<file path="src/rtl/parity_check_pipe.sv">
// Even-parity checker with a one-entry output register plus skid buffer.
// It also keeps a saturating error count and captures the first failing word.
module parity_check_pipe #(
  parameter int DATA_W = 32,
  parameter int CNT_W  = 16
) (
  input  logic              clk,
  input  logic              rst_n,
  input  logic              in_valid,
  output logic              in_ready,
  input  logic [DATA_W-1:0] in_data,
  input  logic              in_par,
  output logic              out_valid,
  input  logic              out_ready,
  output logic [DATA_W-1:0] out_data,
  output logic              out_err,
  input  logic              clr_err,
  output logic [CNT_W-1:0]  err_cnt,
  output logic              first_err_vld,
  output logic [DATA_W-1:0] first_err_data
);

  logic              outValid_q, outValid_d;
  logic [DATA_W-1:0] outData_q, outData_d;
  logic              outErr_q, outErr_d;
  logic              skidValid_q, skidValid_d;
  logic [DATA_W-1:0] skidData_q, skidData_d;
  logic              skidErr_q, skidErr_d;
  logic [CNT_W-1:0]  errCnt_q, errCnt_d;
  logic              firstVld_q, firstVld_d;
  logic [DATA_W-1:0] firstData_q, firstData_d;

  logic accept;
  logic inErr;

  assign in_ready = ~skidValid_q;
  assign accept   = in_valid & ~skidValid_q;
  assign inErr    = ^{in_data, in_par};

  // The skid entry always has priority over new input because it is older.
  always_comb begin
    outValid_d  = outValid_q;
    outData_d   = outData_q;
    outErr_d    = outErr_q;
    skidValid_d = skidValid_q;
    skidData_d  = skidData_q;
    skidErr_d   = skidErr_q;
    if (!outValid_q || out_ready) begin
      if (skidValid_q) begin
        outValid_d  = 1'b1;
        outData_d   = skidData_q;
        outErr_d    = skidErr_q;
        skidValid_d = 1'b0;
      end else if (accept) begin
        outValid_d = 1'b1;
        outData_d  = in_data;
        outErr_d   = inErr;
      end else begin
        outValid_d = 1'b0;
      end
    end else if (accept) begin
      skidValid_d = 1'b1;
      skidData_d  = in_data;
      skidErr_d   = inErr;
    end
  end

  // Clear is applied before a same-cycle erroring word is counted.
  always_comb begin
    errCnt_d    = clr_err ? '0 : errCnt_q;
    firstVld_d  = clr_err ? 1'b0 : firstVld_q;
    firstData_d = firstData_q;
    if (accept && inErr) begin
      if (errCnt_d != '1) errCnt_d = errCnt_d + CNT_W'(1);
      if (!firstVld_d) begin
        firstVld_d  = 1'b1;
        firstData_d = in_data;
      end
    end
  end

  always_ff @(posedge clk or negedge rst_n) begin
    if (!rst_n) begin
      outValid_q  <= 1'b0;
      outData_q   <= '0;
      outErr_q    <= 1'b0;
      skidValid_q <= 1'b0;
      skidData_q  <= '0;
      skidErr_q   <= 1'b0;
      errCnt_q    <= '0;
      firstVld_q  <= 1'b0;
      firstData_q <= '0;
    end else begin
      outValid_q  <= outValid_d;
      outData_q   <= outData_d;
      outErr_q    <= outErr_d;
      skidValid_q <= skidValid_d;
      skidData_q  <= skidData_d;
      skidErr_q   <= skidErr_d;
      errCnt_q    <= errCnt_d;
      firstVld_q  <= firstVld_d;
      firstData_q <= firstData_d;
    end
  end

  assign out_valid      = outValid_q;
  assign out_data       = outData_q;
  assign out_err        = outErr_q;
  assign err_cnt        = errCnt_q;
  assign first_err_vld  = firstVld_q;
  assign first_err_data = firstData_q;

endmodule

</file>
<file path="config.mk">
export PLATFORM = ihp-sg13g2
export DESIGN_NAME = parity_check_pipe
export DESIGN_NICKNAME = d
export VERILOG_FILES = /design/src/rtl/parity_check_pipe.sv
export SDC_FILE = /design/constraint.sdc
export NUM_CORES = 1
export LEC_CHECK = 0
export BUFFER_PORTS_ARGS = -buffer_cell sg13g2_buf_2
export CORE_ASPECT_RATIO = 2
export CORE_MARGIN = 20
export CORE_UTILIZATION = 59
export DETAILED_ROUTE_END_ITERATION = 10
export PLACE_DENSITY_LB_ADDON = 0.1
export SLEW_MARGIN = 10
export SYNTH_ARGS = -nofsm -noshare
export SYNTH_HDL_FRONTEND = slang
export SYNTH_SLANG_ARGS = --single-unit
</file>
<file path="constraint.sdc">
create_clock -name clk -period 2.95 [get_ports clk]
set_input_delay 0.295 -clock clk [delete_from_list [all_inputs] [get_ports clk]]
set_output_delay 0.295 -clock clk [all_outputs]
set_load 0.01 [all_outputs]
</file>
## Yosys cells after proc, flatten, opt, wreduce, memory -nomap -nowiden

Index checks and enable logic that the tools add are counted.

| cells by class | value |
|---|---|
| $add $sub $neg | 1 |
| eq/ne operators | 1 |
| muxes and demuxes | 13 |
| bitwise gates (word level) | 4 |
| reductions and logical operators | 9 |

Operators by type and width:

| cell | number |
|---|---|
| $mux 32 | 2 |
| $mux 16 | 3 |
| $reduce_xor 33->1 | 1 |
| $add 16x1->16 const B | 1 |
| $ne 16x16->1 const B | 1 |
| $mux 1 | 8 |
| $reduce_and 2->1 | 3 |
| $reduce_bool 2->1 | 2 |
| $not 1->1 | 3 |
| $and 1x1->1 | 1 |
| $logic_and 1x1->1 | 1 |
| $logic_not 1->1 | 1 |
| $logic_or 1x1->1 | 1 |

| word-level totals | value |
|---|---|
| bits in registers | 117 |
| bits of input ports | 38 |
| output and inout bits | 84 |
| word-level logic and storage cells | 37 |

## Longest topological paths before layout

Gate-level depths: netlist of run 1.

| logic depth | value |
|---|---|
| depth after elaboration | 4 |
| gate-level depth with buffers | 10 |
| mapped depth without buffers | 8 |

## Least setup slack after synthesis of run 1

Ideal clock, no wire load.

| timing path | value |
|---|---|
| path type | in2reg |
| start point | input in_data[31] |
| end point | register firstData_q[10], in the netlist first_err_data[10] |
| setup time | 0.122 ns |
| arrival time | 1.582 ns |
| required time | 2.828 ns |
| setup slack | 1.246 ns |
| cell stages on the path | 10 |
| buffers on the path | 2 |
| cells stage by stage | xor2_1 xnor2_1 xnor2_1 xnor2_1 xnor2_1 xnor2_1 or2_1 buf_8 buf_16 mux2_1 |

| between the ends | value |
|---|---|
| longest elaborated chain between the ends | 3 |

Ends and longest elaborated chain:

| item | RTL line | RTL |
|---|---|---|
| start, declared | 11 | `input logic [DATA_W-1:0] in_data,` |
| $reduce_xor 33->1 | 38 | `assign inErr = ^{in_data, in_par};` |
| $logic_and 1x1->1 | 73 | `if (accept && inErr) begin` |
| $reduce_and 2->1 (no line) | - |  |
| end signal, assigned | 102 | `firstData_q <= firstData_d;` |
| end, declared | 31 | `logic [DATA_W-1:0] firstData_q, firstData_d;` |

Every way passes these cells.
A chain may end at the register's enable or synchronous reset.

## Worst setup path after layout of run 1

| timing path | value |
|---|---|
| start point | input in_data[29] |
| end point | register firstData_q[31], in the netlist first_err_data[31] |

Same word-level chain as after synthesis.

==> metrics.txt, run 1 <==
# TYPE chip_impl_metric gauge
chip_impl_info{name="timing.critical_path.slowest_stage_cell",value="or2_1"} 1
chip_impl_info{name="grt_setup_unrepaired",value="no"} 1
chip_impl_metric{name="p_switching",unit="uW"} 1280
chip_impl_metric{name="core.rowCount",unit=""} 47
chip_impl_metric{name="global_route.usage.total",unit=""} 0.0985
chip_impl_metric{name="via_count",unit=""} 4139
chip_impl_metric{name="portBuffers",unit=""} 121
chip_impl_metric{name="seq_area_frac_synth",unit=""} 0.582
chip_impl_metric{name="post_detailed_routing_wire_length",unit="um"} 20300
chip_impl_metric{name="synth_area_per_cell",unit="um2"} 20.7
chip_impl_info{name="cp-end-kind",value="flop"} 1
chip_impl_metric{name="grt_start_max_net_pins",unit=""} 17
chip_impl_metric{name="final-seq-area",unit="um2"} 5730
chip_impl_metric{name="cts_resized",unit=""} 0
chip_impl_metric{name="timing.max_slew.rel_slack",unit=""} 0.864
chip_impl_metric{name="clock_skew",unit="ps"} 4.95
chip_impl_metric{name="ys_warn_count",unit=""} 1
chip_impl_metric{name="tritoncts.num_buffers",unit=""} 49
chip_impl_info{name="cts-root-buf",value="buf_8"} 1
chip_impl_metric{name="detail_route.first_pass.iterations",unit=""} 4
chip_impl_metric{name="cts_max_path_buffers",unit=""} 3
chip_impl_metric{name="nNetsFinal",unit=""} 710
chip_impl_metric{name="die_h",unit="um"} 223
chip_impl_metric{name="floorplan.initialDensity",unit=""} 0.608
chip_impl_metric{name="cts_post_setup_buffers_inserted",unit=""} 0
chip_impl_metric{name="period_share",unit=""} 0.727
chip_impl_metric{name="drv_fanout",unit=""} 1
chip_impl_metric{name="design_internal_power",unit="uW"} 4940
chip_impl_metric{name="power_total",unit="uW"} 6220
chip_impl_metric{name="die_w",unit="um"} 131
chip_impl_metric{name="clk_transition_reported_paths",unit="ps"} 20
chip_impl_metric{name="post-route-cell-area",unit="um2"} 12600
chip_impl_metric{name="placed_area",unit="um2"} 11000
chip_impl_metric{name="timing.critical_path.fanout_max",unit=""} 8
chip_impl_metric{name="static-leakage-power",unit="uW"} 0.338
chip_impl_metric{name="final-hold-violation-count",unit=""} 0
chip_impl_metric{name="ff_latch_count_synth",unit=""} 117
chip_impl_metric{name="crit_arrival",unit="ps"} 2390
chip_impl_metric{name="setup_total_negative_slack",unit="ps"} 0
chip_impl_metric{name="via_per_inst",unit=""} 6.08
chip_impl_metric{name="grt_first_pass_wirelength",unit="um"} 31400
chip_impl_metric{name="report.final.slew_viol_count",unit=""} 0
chip_impl_metric{name="ctsHtreeMaxLevel",unit=""} 5
chip_impl_metric{name="post-route-drc-count",unit=""} 0
chip_impl_metric{name="antenna_violations_before_repair",unit=""} 0
chip_impl_metric{name="cts_num_sinks",unit=""} 117
chip_impl_metric{name="max_slew.worst_pin.slew",unit="ps"} 342
chip_impl_metric{name="postCtsHoldBufs",unit=""} 0
chip_impl_metric{name="tapCellCount",unit=""} 0
chip_impl_metric{name="multiInputGateArea",unit="um2"} 3720
chip_impl_metric{name="first_global_vias",unit=""} 4415
chip_impl_metric{name="power_density",unit="nW/um2"} 496
chip_impl_info{name="synth.area.top_cells",value="dfrbpq_1 (58%), mux2_1 (12%), a21oi_1 (6.4%)"} 1
chip_impl_metric{name="gpl.final_weighted_congestion",unit=""} 0.539
chip_impl_metric{name="synth.top_cell.area_share",unit=""} 0.582
chip_impl_metric{name="drt_first_iter_violations",unit=""} 164
chip_impl_metric{name="switching_share_of_power",unit=""} 0.206
chip_impl_metric{name="synth.distinct_cells",unit=""} 30
chip_impl_info{name="element_type_at_the_critical_path_start",value="primary input"} 1
chip_impl_metric{name="largest_stage_delay_worst_path",unit="ps"} 320
chip_impl_info{name="run_status",value="finished with violations"} 1
chip_impl_metric{name="place.detailed.hpwl",unit="um"} 15400
chip_impl_metric{name="design.portCount",unit=""} 122
chip_impl_metric{name="insertion_delay",unit="ps"} 370
chip_impl_info{name="top_cell_by_count_worst_path",value="xnor2_1"} 1
chip_impl_metric{name="floorplan.die_area",unit="um2"} 29300
chip_impl_metric{name="grt-ovfl-total",unit=""} 0
chip_impl_metric{name="core_area",unit="um2"} 16200
chip_impl_metric{name="post_drt_wl_per_cell",unit="um"} 29.9
chip_impl_metric{name="drive_above_1_share",unit=""} 0.263
chip_impl_metric{name="power_frac_seq",unit=""} 0.463
chip_impl_metric{name="timing.critical_path.required",unit="ps"} 3200
chip_impl_info{name="hold_class",value="primary input to flop"} 1
chip_impl_info{name="synth_common_cells",value="dfrbpq_1 (117), a21oi_1 (70), mux2_1 (66), nor2_1 (40), and2_1 (35)"} 1
chip_impl_metric{name="mapped_area",unit="um2"} 9860
chip_impl_metric{name="power_frac_comb",unit=""} 0.178
chip_impl_info{name="synth_largest_area_cell",value="dfrbpq_1"} 1
chip_impl_metric{name="minimum_clock_period",unit="ps"} 2140
chip_impl_metric{name="finalSetupViolations",unit=""} 0
chip_impl_metric{name="clock_network_power_share",unit=""} 0.359
chip_impl_info{name="synthMostInstantiatedCell",value="dfrbpq_1"} 1
chip_impl_info{name="synthFlopType",value="dfrbpq_1"} 1
chip_impl_info{name="worst-setup-path-type",value="primary input to flop"} 1
chip_impl_metric{name="ant_nets",unit=""} 0
chip_impl_info{name="cts_tree",value="built"} 1
chip_impl_metric{name="drv.max_cap_violation_count",unit=""} 0
chip_impl_metric{name="area.growth.synth_to_final",unit="%"} 27.4
chip_impl_metric{name="worst_ir_drop_vdd",unit="mV"} 5.79
chip_impl_metric{name="fillCellCount",unit=""} 637
chip_impl_metric{name="postSynthNetCount",unit=""} 514
chip_impl_metric{name="final_hold_slack",unit="ps"} 150
chip_impl_info{name="crit_path_cell_trace",value="buf_2 -> xnor2_1 -> xnor2_1 -> xnor2_1 -> xnor2_1 -> xnor2_1 -> xnor2_1 -> or2_1 -> buf_1 -> mux2_2"} 1
chip_impl_info{name="failed_checks",value="max-fanout violations"} 1
chip_impl_metric{name="fmaxAchievable",unit="GHz"} 0.466
chip_impl_metric{name="antenna_cells",unit=""} 0
chip_impl_metric{name="synthesis.instances",unit=""} 476
[metrics by stage]
stage	setup slack (ps)	instances	utilization
after floorplan	1250	476	-
after global placement	484	621	0.678
after detailed placement	434	621	0.678
after CTS	792	681	0.775
after global routing	679	681	0.775
final	806	681	0.775
[cell usage in the layout (no fill, tap or decap), drive strengths merged, types with 2 or more instances in the layout]
cell    count
nor2b      10
or2         5
a221oi      2
inv        21
buf       222
nand2      16
xnor2      29
nand3b      2
nand4       6
dfrbpq    117
nand3       6
mux2       71
xor2        3
a21oi      70
and4        2
nand2b      4
o21ai       8
nor2       40
and2       35
nor3        2
or4         4
and3        5
[power by group through the flow]
stage / logic (uW) / clock network [uW] / registers (uW)
after global placement: 1080 / 0 / 2890
final: 1110 / 2230 / 2880
after detailed placement: 1120 / 0 / 2890
after floorplan: 713 / 0 / 2920
after CTS: 1120 / 2250 / 2890
after global routing: 1200 / 2330 / 2920
[logic make-up (layout without fill, tap and decap cells)]
kind of cell,count (synthesis),in the layout,share of synthesized area
AO/OA/AOI/OAI,80,80,0.0747
XOR/XNOR,32,32,0.0471
buffers and inverters,38,243,0.0405
flip-flops,117,117,0.582
multiplexers,71,71,0.132
AND/OR/NAND/NOR,138,138,0.124
[per-layer routing]
| metal | share of wire | GRT usage | routed length (um) |
|---|---|---|---|
| Metal3 | 0.42 | 0.142 | 8550 |
| Metal2 | 0.56 | 0.270 | 11300 |
| Metal4 | 0.024 | 0 | 483 |
| Metal5 | 0.00054 | 0 | 11 |
[flip-flops by register name, indices dropped and copies added (netlist names)]
signal,cells
first_err_data,32
err_cnt,16
out_valid,1
skidValid_q,1
first_err_vld,1
skidData_q,32
skidErr_q,1
out_err,1
out_data,32
[worst paths after layout]
path	from	endpoint	slack, ps	cells after the start
min	out_ready	skidValid_q	150	3
max in group asynchronous	rst_n	err_cnt[2]	1880	4
min in group asynchronous	rst_n	first_err_data[16]	190	1
min reg2reg	skidErr_q	skidErr_q	290	2
max	in_data[29]	first_err_data[31]	810	10
max reg2reg	skidValid_q	out_data[20]	1410	7
[cell type report]
class	instances	share of cell area
sequential	117	0.457
multi-input combinational	321	0.297
clock buffer	49	0.120
timing repair buffer	173	0.118
clock inverter	11	0.00477
inverter	10	0.00434
[critical path, delay by kind of cell]
kind / cells / cell delay (ps)
and+or+nand+nor: 1 / 320
buffers and inverters: 2 / 370
muxes: 1 / 230
xor gates and xnor gates: 6 / 1180
(Power assumes the default switching activity.)
==> run 2, diff against run 1 <==
--- a/config.mk
+++ b/config.mk
@@ -5,10 +5,11 @@
 export SDC_FILE = /design/constraint.sdc
 export NUM_CORES = 1
 export LEC_CHECK = 0
+export ABC_AREA = 1
 export BUFFER_PORTS_ARGS = -buffer_cell sg13g2_buf_2
 export CORE_ASPECT_RATIO = 2
 export CORE_MARGIN = 20
-export CORE_UTILIZATION = 59
+export CORE_UTILIZATION = 55
 export DETAILED_ROUTE_END_ITERATION = 10
 export PLACE_DENSITY_LB_ADDON = 0.1
 export SLEW_MARGIN = 10
==> constraint.sdc (replaced) <==
create_clock -name clk -period 2.1 [get_ports clk]
set_input_delay 0.21 -clock clk [delete_from_list [all_inputs] [get_ports clk]]
set_output_delay 0.21 -clock clk [all_outputs]
set_load 0.01 [all_outputs]
==> metrics.txt, run 2 <==
# TYPE chip_impl_metric gauge
chip_impl_metric{name="largest_stage_delay_worst_path",unit="ps"} 230
chip_impl_info{name="top_cell_by_count_worst_path",value="nand2_2"} 1
chip_impl_metric{name="core.rowCount",unit=""} 49
chip_impl_metric{name="timing.critical_path.required",unit="ps"} 2340
chip_impl_metric{name="drive_above_1_share",unit=""} 0.242
chip_impl_metric{name="post-route-drc-count",unit=""} 0
chip_impl_metric{name="tapCellCount",unit=""} 0
chip_impl_metric{name="drt_first_iter_violations",unit=""} 184
chip_impl_metric{name="ctsHtreeMaxLevel",unit=""} 5
chip_impl_metric{name="cts_num_sinks",unit=""} 117
chip_impl_metric{name="drv_fanout",unit=""} 1
chip_impl_metric{name="first_global_vias",unit=""} 4686
chip_impl_metric{name="ant_nets",unit=""} 0
chip_impl_metric{name="postSynthNetCount",unit=""} 615
chip_impl_info{name="grt_setup_unrepaired",value="no"} 1
chip_impl_metric{name="metal3RoutedLength",unit="um"} 8370
chip_impl_metric{name="post-place-cells",unit=""} 729
chip_impl_metric{name="synthesis.instances",unit=""} 577
chip_impl_metric{name="static-leakage-power",unit="uW"} 0.398
chip_impl_metric{name="gpl.final_weighted_congestion",unit=""} 0.545
chip_impl_info{name="hold_class",value="primary input to flop"} 1
chip_impl_info{name="synthMostInstantiatedCell",value="nand2_1"} 1
chip_impl_metric{name="synth_area_per_cell",unit="um2"} 17.2
chip_impl_metric{name="routed-wl-metal4",unit="um"} 344
chip_impl_metric{name="portBuffers",unit=""} 121
chip_impl_metric{name="finalNonFillerCells",unit=""} 789
chip_impl_metric{name="post_drt_wl_per_cell",unit="um"} 25.2
chip_impl_metric{name="mapped_area",unit="um2"} 9950
chip_impl_metric{name="cts_max_path_buffers",unit=""} 3
chip_impl_metric{name="antenna_violations_before_repair",unit=""} 0
chip_impl_metric{name="design.portCount",unit=""} 122
chip_impl_metric{name="finalSetupViolations",unit=""} 0
chip_impl_info{name="synth_largest_area_cell",value="dfrbpq_1"} 1
chip_impl_metric{name="area.growth.synth_to_final",unit="%"} 29.1
chip_impl_metric{name="nNetsFinal",unit=""} 818
chip_impl_metric{name="grt-ovfl-total",unit=""} 0
chip_impl_info{name="worst-setup-path-type",value="primary input to flop"} 1
chip_impl_metric{name="fmaxAchievable",unit="GHz"} 0.606
chip_impl_info{name="failed_checks",value="max-fanout violations"} 1
chip_impl_metric{name="ys_warn_count",unit=""} 1
chip_impl_metric{name="detail_route.first_pass.iterations",unit=""} 4
chip_impl_metric{name="floorplan.initialDensity",unit=""} 0.568
chip_impl_metric{name="max_slew.worst_pin.slew",unit="ps"} 411
chip_impl_metric{name="insertion_delay",unit="ps"} 370
chip_impl_metric{name="cts_post_setup_buffers_inserted",unit=""} 0
chip_impl_info{name="synth_common_cells",value="nand2_1 (133), dfrbpq_1 (117), o21ai_1 (104), inv_1 (56), mux2_1 (33)"} 1
chip_impl_info{name="most_frequent_standard_cell_in_the_layout_excluding_fill_and_tap_cells",value="nand2_1"} 1
chip_impl_metric{name="die_h",unit="um"} 230
chip_impl_metric{name="clock_skew",unit="ps"} 18.0
chip_impl_metric{name="postCtsHoldBufs",unit=""} 0
chip_impl_info{name="cts_tree",value="built"} 1
chip_impl_info{name="synthFlopType",value="dfrbpq_1"} 1
chip_impl_metric{name="core_area",unit="um2"} 17500
chip_impl_metric{name="rrSetupSlack",unit="ps"} 680
chip_impl_info{name="cts-root-buf",value="buf_8"} 1
chip_impl_metric{name="period_share",unit=""} 0.785
chip_impl_metric{name="via_count",unit=""} 4531
chip_impl_info{name="crit_path_cell_trace",value="buf_2 -> xor2_1 -> xor2_1 -> xnor2_1 -> nand2_2 -> nand2_1 -> nand2_2 -> nand2_1 -> nand2_2 -> nand2_2 -> nand4_1 -> buf_1 -> inv_4 -> nand2_1 -> nor2_2 -> nand3_1 -> nand3_1"} 1
chip_impl_metric{name="die_w",unit="um"} 135
chip_impl_metric{name="antenna_cells",unit=""} 0
chip_impl_metric{name="tritoncts.num_buffers",unit=""} 49
chip_impl_metric{name="synth.top_cell.area_share",unit=""} 0.576
chip_impl_info{name="critical-path-top-delay-family",value="simple AND/OR/NAND/NOR gates"} 1
chip_impl_metric{name="finish.utilization",unit=""} 0.733
chip_impl_metric{name="minimum_clock_period",unit="ps"} 1650
chip_impl_metric{name="ff_latch_count_synth",unit=""} 117
chip_impl_metric{name="fillCellCount",unit=""} 773
chip_impl_metric{name="critical_path_buf_inv_count",unit=""} 3
chip_impl_metric{name="via_per_inst",unit=""} 5.74
chip_impl_metric{name="grt_first_pass_wirelength",unit="um"} 30900
chip_impl_metric{name="global_route.usage.total",unit=""} 0.0914
chip_impl_info{name="run_status",value="finished with violations"} 1
chip_impl_metric{name="seq_area_frac_synth",unit=""} 0.576
chip_impl_metric{name="report.final.slew_viol_count",unit=""} 0
chip_impl_metric{name="final-hold-violation-count",unit=""} 0
chip_impl_metric{name="cts_resized",unit=""} 0
chip_impl_metric{name="setup_total_negative_slack",unit="ps"} 0
chip_impl_info{name="element_type_at_the_critical_path_start",value="primary input"} 1
chip_impl_metric{name="crit_arrival",unit="ps"} 1890
chip_impl_info{name="timing.critical_path.slowest_stage_cell",value="nand3_1"} 1
chip_impl_metric{name="worst_ir_drop_vdd",unit="mV"} 12.3
chip_impl_metric{name="clk_transition_reported_paths",unit="ps"} 20
chip_impl_metric{name="power_density",unit="nW/um2"} 666
chip_impl_info{name="synth.area.top_cells",value="dfrbpq_1 (58%), nand2_1 (9.7%), o21ai_1 (9.5%)"} 1
chip_impl_metric{name="timing.critical_path.fanout_max",unit=""} 6
chip_impl_metric{name="place.detailed.hpwl",unit="um"} 15200
chip_impl_metric{name="drv.max_cap_violation_count",unit=""} 0
chip_impl_info{name="mostFrequentLayoutCells",value="nand2_1 (133), buf_2 (129), dfrbpq_1 (117), o21ai_1 (104), inv_1 (67)"} 1
chip_impl_metric{name="grt_start_max_net_pins",unit=""} 17
chip_impl_metric{name="metal2_length",unit="um"} 11100
chip_impl_info{name="cp-end-kind",value="flop"} 1
chip_impl_info{name="highest-signal-layer",value="Metal4"} 1
chip_impl_metric{name="floorplan.die_area",unit="um2"} 31100
chip_impl_metric{name="synth.distinct_cells",unit=""} 26
chip_impl_metric{name="post_detailed_routing_wire_length",unit="um"} 19800
chip_impl_metric{name="timing.max_slew.rel_slack",unit=""} 0.836
-- run 2: logic make-up after synthesis --
group / count (synthesis) / share of synthesized area
compound gates: 111 / 0.101
mux: 33 / 0.0602
flops: 117 / 0.576
simple gates: 188 / 0.149
buf+inv: 88 / 0.0552
xor+xnor: 40 / 0.0583
-- run 2: final timing paths --
| path | cells past startpoint | start | end |
|---|---|---|---|
| max reg2reg | 8 | err_cnt[2] | err_cnt[14] |
| max | 17 | in_data[13] | err_cnt[11] |
| min | 2 | clr_err | err_cnt[15] |
| min in group asynchronous | 1 | rst_n | skidData_q[28] |
| max in group asynchronous | 4 | rst_n | out_data[8] |
| min reg2reg | 2 | first_err_data[4] | first_err_data[4] |
-- run 2: cell type report --
| cell class | instances | area [um2] | share of cell area |
|---|---|---|---|
| flip-flops and latches | 117 | 5730 | 0.446 |
| multi-input cells | 372 | 3670 | 0.286 |
| repair buffers | 182 | 1550 | 0.121 |
| clock buffers | 49 | 1500 | 0.117 |
| inverters | 58 | 323 | 0.0251 |
| clock inverters | 11 | 59.9 | 0.00466 |
-- run 2: routing by layer --
layer / global-route usage / vias up
Metal1: - / 2393
Metal5: 0 / -
Metal3: 0.133 / 61
Metal4: 0.00304 / 0
Metal2: 0.242 / 2077
-- run 2: stage by stage --
step	total power (uW)	hold WS, ps	worst slack [ps]	area [um2]
global route	8920	31.6	344	12800
global placement	5390	276	135	11300
CTS	8610	36.9	459	12800
detailed placement	5440	280	83.9	11300
floorplan	4760	268	497	9950
finish	8560	56.9	451	12800
-- run 2: where the power goes --
part	internal [uW]	switching, uW	total, uW
Clock	2270	876	3140
Sequential	3870	206	4080
Combinational	598	737	1340
==> run 3, diff against run 2 <==
--- a/config.mk
+++ b/config.mk
@@ -9,7 +9,7 @@
 export BUFFER_PORTS_ARGS = -buffer_cell sg13g2_buf_2
 export CORE_ASPECT_RATIO = 2
 export CORE_MARGIN = 20
-export CORE_UTILIZATION = 55
+export CORE_UTILIZATION = 50
 export DETAILED_ROUTE_END_ITERATION = 10
 export PLACE_DENSITY_LB_ADDON = 0.1
 export SLEW_MARGIN = 10
==> constraint.sdc (replaced) <==
create_clock -name clk -period 1.5 [get_ports clk]
set_input_delay 0.15 -clock clk [delete_from_list [all_inputs] [get_ports clk]]
set_output_delay 0.15 -clock clk [all_outputs]
set_load 0.01 [all_outputs]
==> metrics.txt, run 3 (synthesis results as in run 2) <==
# TYPE chip_impl_metric gauge
chip_impl_info{name="run_status",value="finished with violations"} 1
chip_impl_info{name="failed_checks",value="max-fanout violations"} 1
chip_impl_metric{name="floorplan.die_area",unit="um2"} 33500
chip_impl_metric{name="timing.critical_path.required",unit="ps"} 1730
chip_impl_info{name="critical_path.reg2reg.startpoint",value="err_cnt[2]"} 1
chip_impl_metric{name="postCtsHoldBufs",unit=""} 0
chip_impl_metric{name="clk_transition_reported_paths",unit="ps"} 30
chip_impl_metric{name="floorplan.initialDensity",unit=""} 0.510
chip_impl_metric{name="timing.max_slew.rel_slack",unit=""} 0.903
chip_impl_metric{name="critical_path_depth",unit=""} 16
chip_impl_metric{name="largest_stage_delay_worst_path",unit="ps"} 210
chip_impl_metric{name="drive_above_1_share",unit=""} 0.252
chip_impl_metric{name="tapCellCount",unit=""} 0
chip_impl_metric{name="ctsHtreeMaxLevel",unit=""} 5
chip_impl_metric{name="post-route-drc-count",unit=""} 0
chip_impl_metric{name="critical_path_buf_inv_count",unit=""} 3
chip_impl_metric{name="timing.critical_path.fanout_max",unit=""} 4
chip_impl_metric{name="tritoncts.num_buffers",unit=""} 49
chip_impl_info{name="highest-signal-layer",value="Metal4"} 1
chip_impl_metric{name="post_detailed_routing_wire_length",unit="um"} 21600
chip_impl_metric{name="post_drt_wl_per_cell",unit="um"} 25.3
chip_impl_metric{name="worst_ir_drop_vdd",unit="mV"} 13.3
chip_impl_metric{name="grt-ovfl-total",unit=""} 0
chip_impl_info{name="grt_setup_unrepaired",value="yes"} 1
chip_impl_metric{name="via_count",unit=""} 4746
chip_impl_metric{name="first_global_vias",unit=""} 5027
chip_impl_metric{name="die_h",unit="um"} 240
chip_impl_metric{name="via_per_inst",unit=""} 5.56
chip_impl_metric{name="portBuffers",unit=""} 121
chip_impl_info{name="most_frequent_standard_cell_in_the_layout_excluding_fill_and_tap_cells",value="buf_2"} 1
chip_impl_metric{name="final-hold-violation-count",unit=""} 0
chip_impl_metric{name="nNetsFinal",unit=""} 882
chip_impl_metric{name="drv_fanout",unit=""} 1
chip_impl_metric{name="fmaxAchievable",unit="GHz"} 0.676
chip_impl_metric{name="routed-wl-metal4",unit="um"} 408
chip_impl_metric{name="minimum_clock_period",unit="ps"} 1480
chip_impl_metric{name="drt_first_iter_violations",unit=""} 267
chip_impl_metric{name="finalSetupViolations",unit=""} 0
chip_impl_metric{name="cts_num_sinks",unit=""} 117
chip_impl_metric{name="metal3RoutedLength",unit="um"} 8830
chip_impl_info{name="critPathLaunch",value="in_data[13]"} 1
chip_impl_metric{name="clock_skew",unit="ps"} 9.32
chip_impl_metric{name="grt_first_pass_wirelength",unit="um"} 33700
chip_impl_info{name="cts_tree",value="built"} 1
chip_impl_metric{name="drv.max_cap_violation_count",unit=""} 0
chip_impl_metric{name="grt_start_max_net_pins",unit=""} 17
chip_impl_info{name="timing.critical_path.slowest_stage_cell",value="xor2_1"} 1
chip_impl_info{name="top_cell_by_count_worst_path",value="nand2_2"} 1
chip_impl_info{name="element_type_at_the_critical_path_start",value="primary input"} 1
chip_impl_metric{name="static-leakage-power",unit="uW"} 0.482
chip_impl_metric{name="cts_max_path_buffers",unit=""} 3
chip_impl_metric{name="global_route.usage.total",unit=""} 0.0900
chip_impl_metric{name="ant_nets",unit=""} 0
chip_impl_metric{name="place_ws",unit="ps"} -305
chip_impl_metric{name="setup_total_negative_slack",unit="ps"} 0
chip_impl_info{name="worst-setup-path-type",value="primary input to flop"} 1
chip_impl_metric{name="antenna_cells",unit=""} 0
chip_impl_metric{name="rrSetupSlack",unit="ps"} 160
chip_impl_metric{name="report.final.slew_viol_count",unit=""} 0
chip_impl_metric{name="detail_route.first_pass.iterations",unit=""} 4
chip_impl_info{name="crit_end",value="err_cnt[12]"} 1
chip_impl_metric{name="gpl.final_weighted_congestion",unit=""} 0.534
chip_impl_metric{name="area.growth.synth_to_final",unit="%"} 36.4
chip_impl_metric{name="max_slew.worst_pin.slew",unit="ps"} 244
chip_impl_info{name="crit_path_cell_trace",value="buf_16 -> xor2_1 -> xor2_1 -> xnor2_1 -> nand2_2 -> nand2_2 -> nand2_2 -> nand2_2 -> nand2_2 -> nand2_2 -> nand4_1 -> buf_4 -> nor3_2 -> buf_1 -> a21oi_2 -> o21ai_1"} 1
chip_impl_metric{name="core_area",unit="um2"} 19500
chip_impl_info{name="crit_reg_reg_endpoint",value="err_cnt[12]"} 1
chip_impl_metric{name="place.detailed.hpwl",unit="um"} 16800
chip_impl_metric{name="crit_arrival",unit="ps"} 1710
chip_impl_info{name="hold_class",value="primary input to flop"} 1
chip_impl_info{name="cts-root-buf",value="buf_8"} 1
chip_impl_metric{name="metal2_length",unit="um"} 12300
chip_impl_metric{name="antenna_violations_before_repair",unit=""} 0
chip_impl_metric{name="period_share",unit=""} 0.987
chip_impl_metric{name="timing.final.ws_setup",unit="ps"} 20.2
chip_impl_metric{name="power_density",unit="nW/um2"} 899
chip_impl_metric{name="worstRegToRegCells",unit=""} 7
chip_impl_info{name="mostFrequentLayoutCells",value="buf_2 (130), nand2_1 (128), dfrbpq_1 (117), o21ai_1 (104), buf_1 (100)"} 1
chip_impl_metric{name="insertion_delay",unit="ps"} 360
chip_impl_metric{name="design.portCount",unit=""} 122
chip_impl_info{name="critical-path-top-delay-family",value="simple AND/OR/NAND/NOR gates"} 1
chip_impl_info{name="cp-end-kind",value="flop"} 1
chip_impl_metric{name="die_w",unit="um"} 140
chip_impl_metric{name="core.rowCount",unit=""} 52
chip_impl_metric{name="power_total",unit="uW"} 12200
-- run 3: how the worst min path moves through the flow --
stage / to / slack, ps / start / depth (start not counted)
floorplan: err_cnt[0] / 250 / rst_n / 0
global placement: first_err_data[5] / 280 / first_err_data[5] / 2
detailed placement: first_err_data[5] / 280 / first_err_data[5] / 2
CTS: skidValid_q / 20 / out_ready / 4
global route: skidValid_q / 30 / out_ready / 4
finish: skidValid_q / 20 / out_ready / 4
-- run 3: layer usage --
layer	global-route usage	up-vias
Metal1	-	2508
Metal2	0.247	2164
Metal3	0.127	74
Metal4	0	0
Metal5	0	-
-- run 3: timing repair --
item	CTS	global route
gates resized for setup	0	13
endpoints found under the setup margin	0	43
setup buffers	0	3
-- run 3: area by class of cell --
cell class	count	area (um2)
clock inverter	11	59.9
fill	917	5960
timing repair buffer	246	2250
inverter	58	323
sequential	117	5730
multi-input combinational	372	3700
clock buffer	49	1500
-- run 3: power breakdown --
part           internal [uW]  switching [uW]  total [uW]
Sequential              5420             302        5720
Clock                   3170            1240        4410
Combinational            990            1070        2060
-- run 3: worst register-to-register path, stage by stage (launching register included) --
cell and delay [ps]:
dfrbpq_1 210, nand2_1 120, nor4_1 210, nand4_1 210
nor3_2 180, buf_1 110, a21oi_2 50, o21ai_1 110
-- run 3: metrics by stage --
stage	utilization	hold slack (ps)	area [um2]	cells
after detailed placement	0.607	280	11800	790
after global placement	0.607	277	11800	790
after floorplan	-	247	9960	577
final	0.695	18.6	13600	853
after global routing	0.695	32.3	13600	853
after CTS	0.687	15.5	13400	850
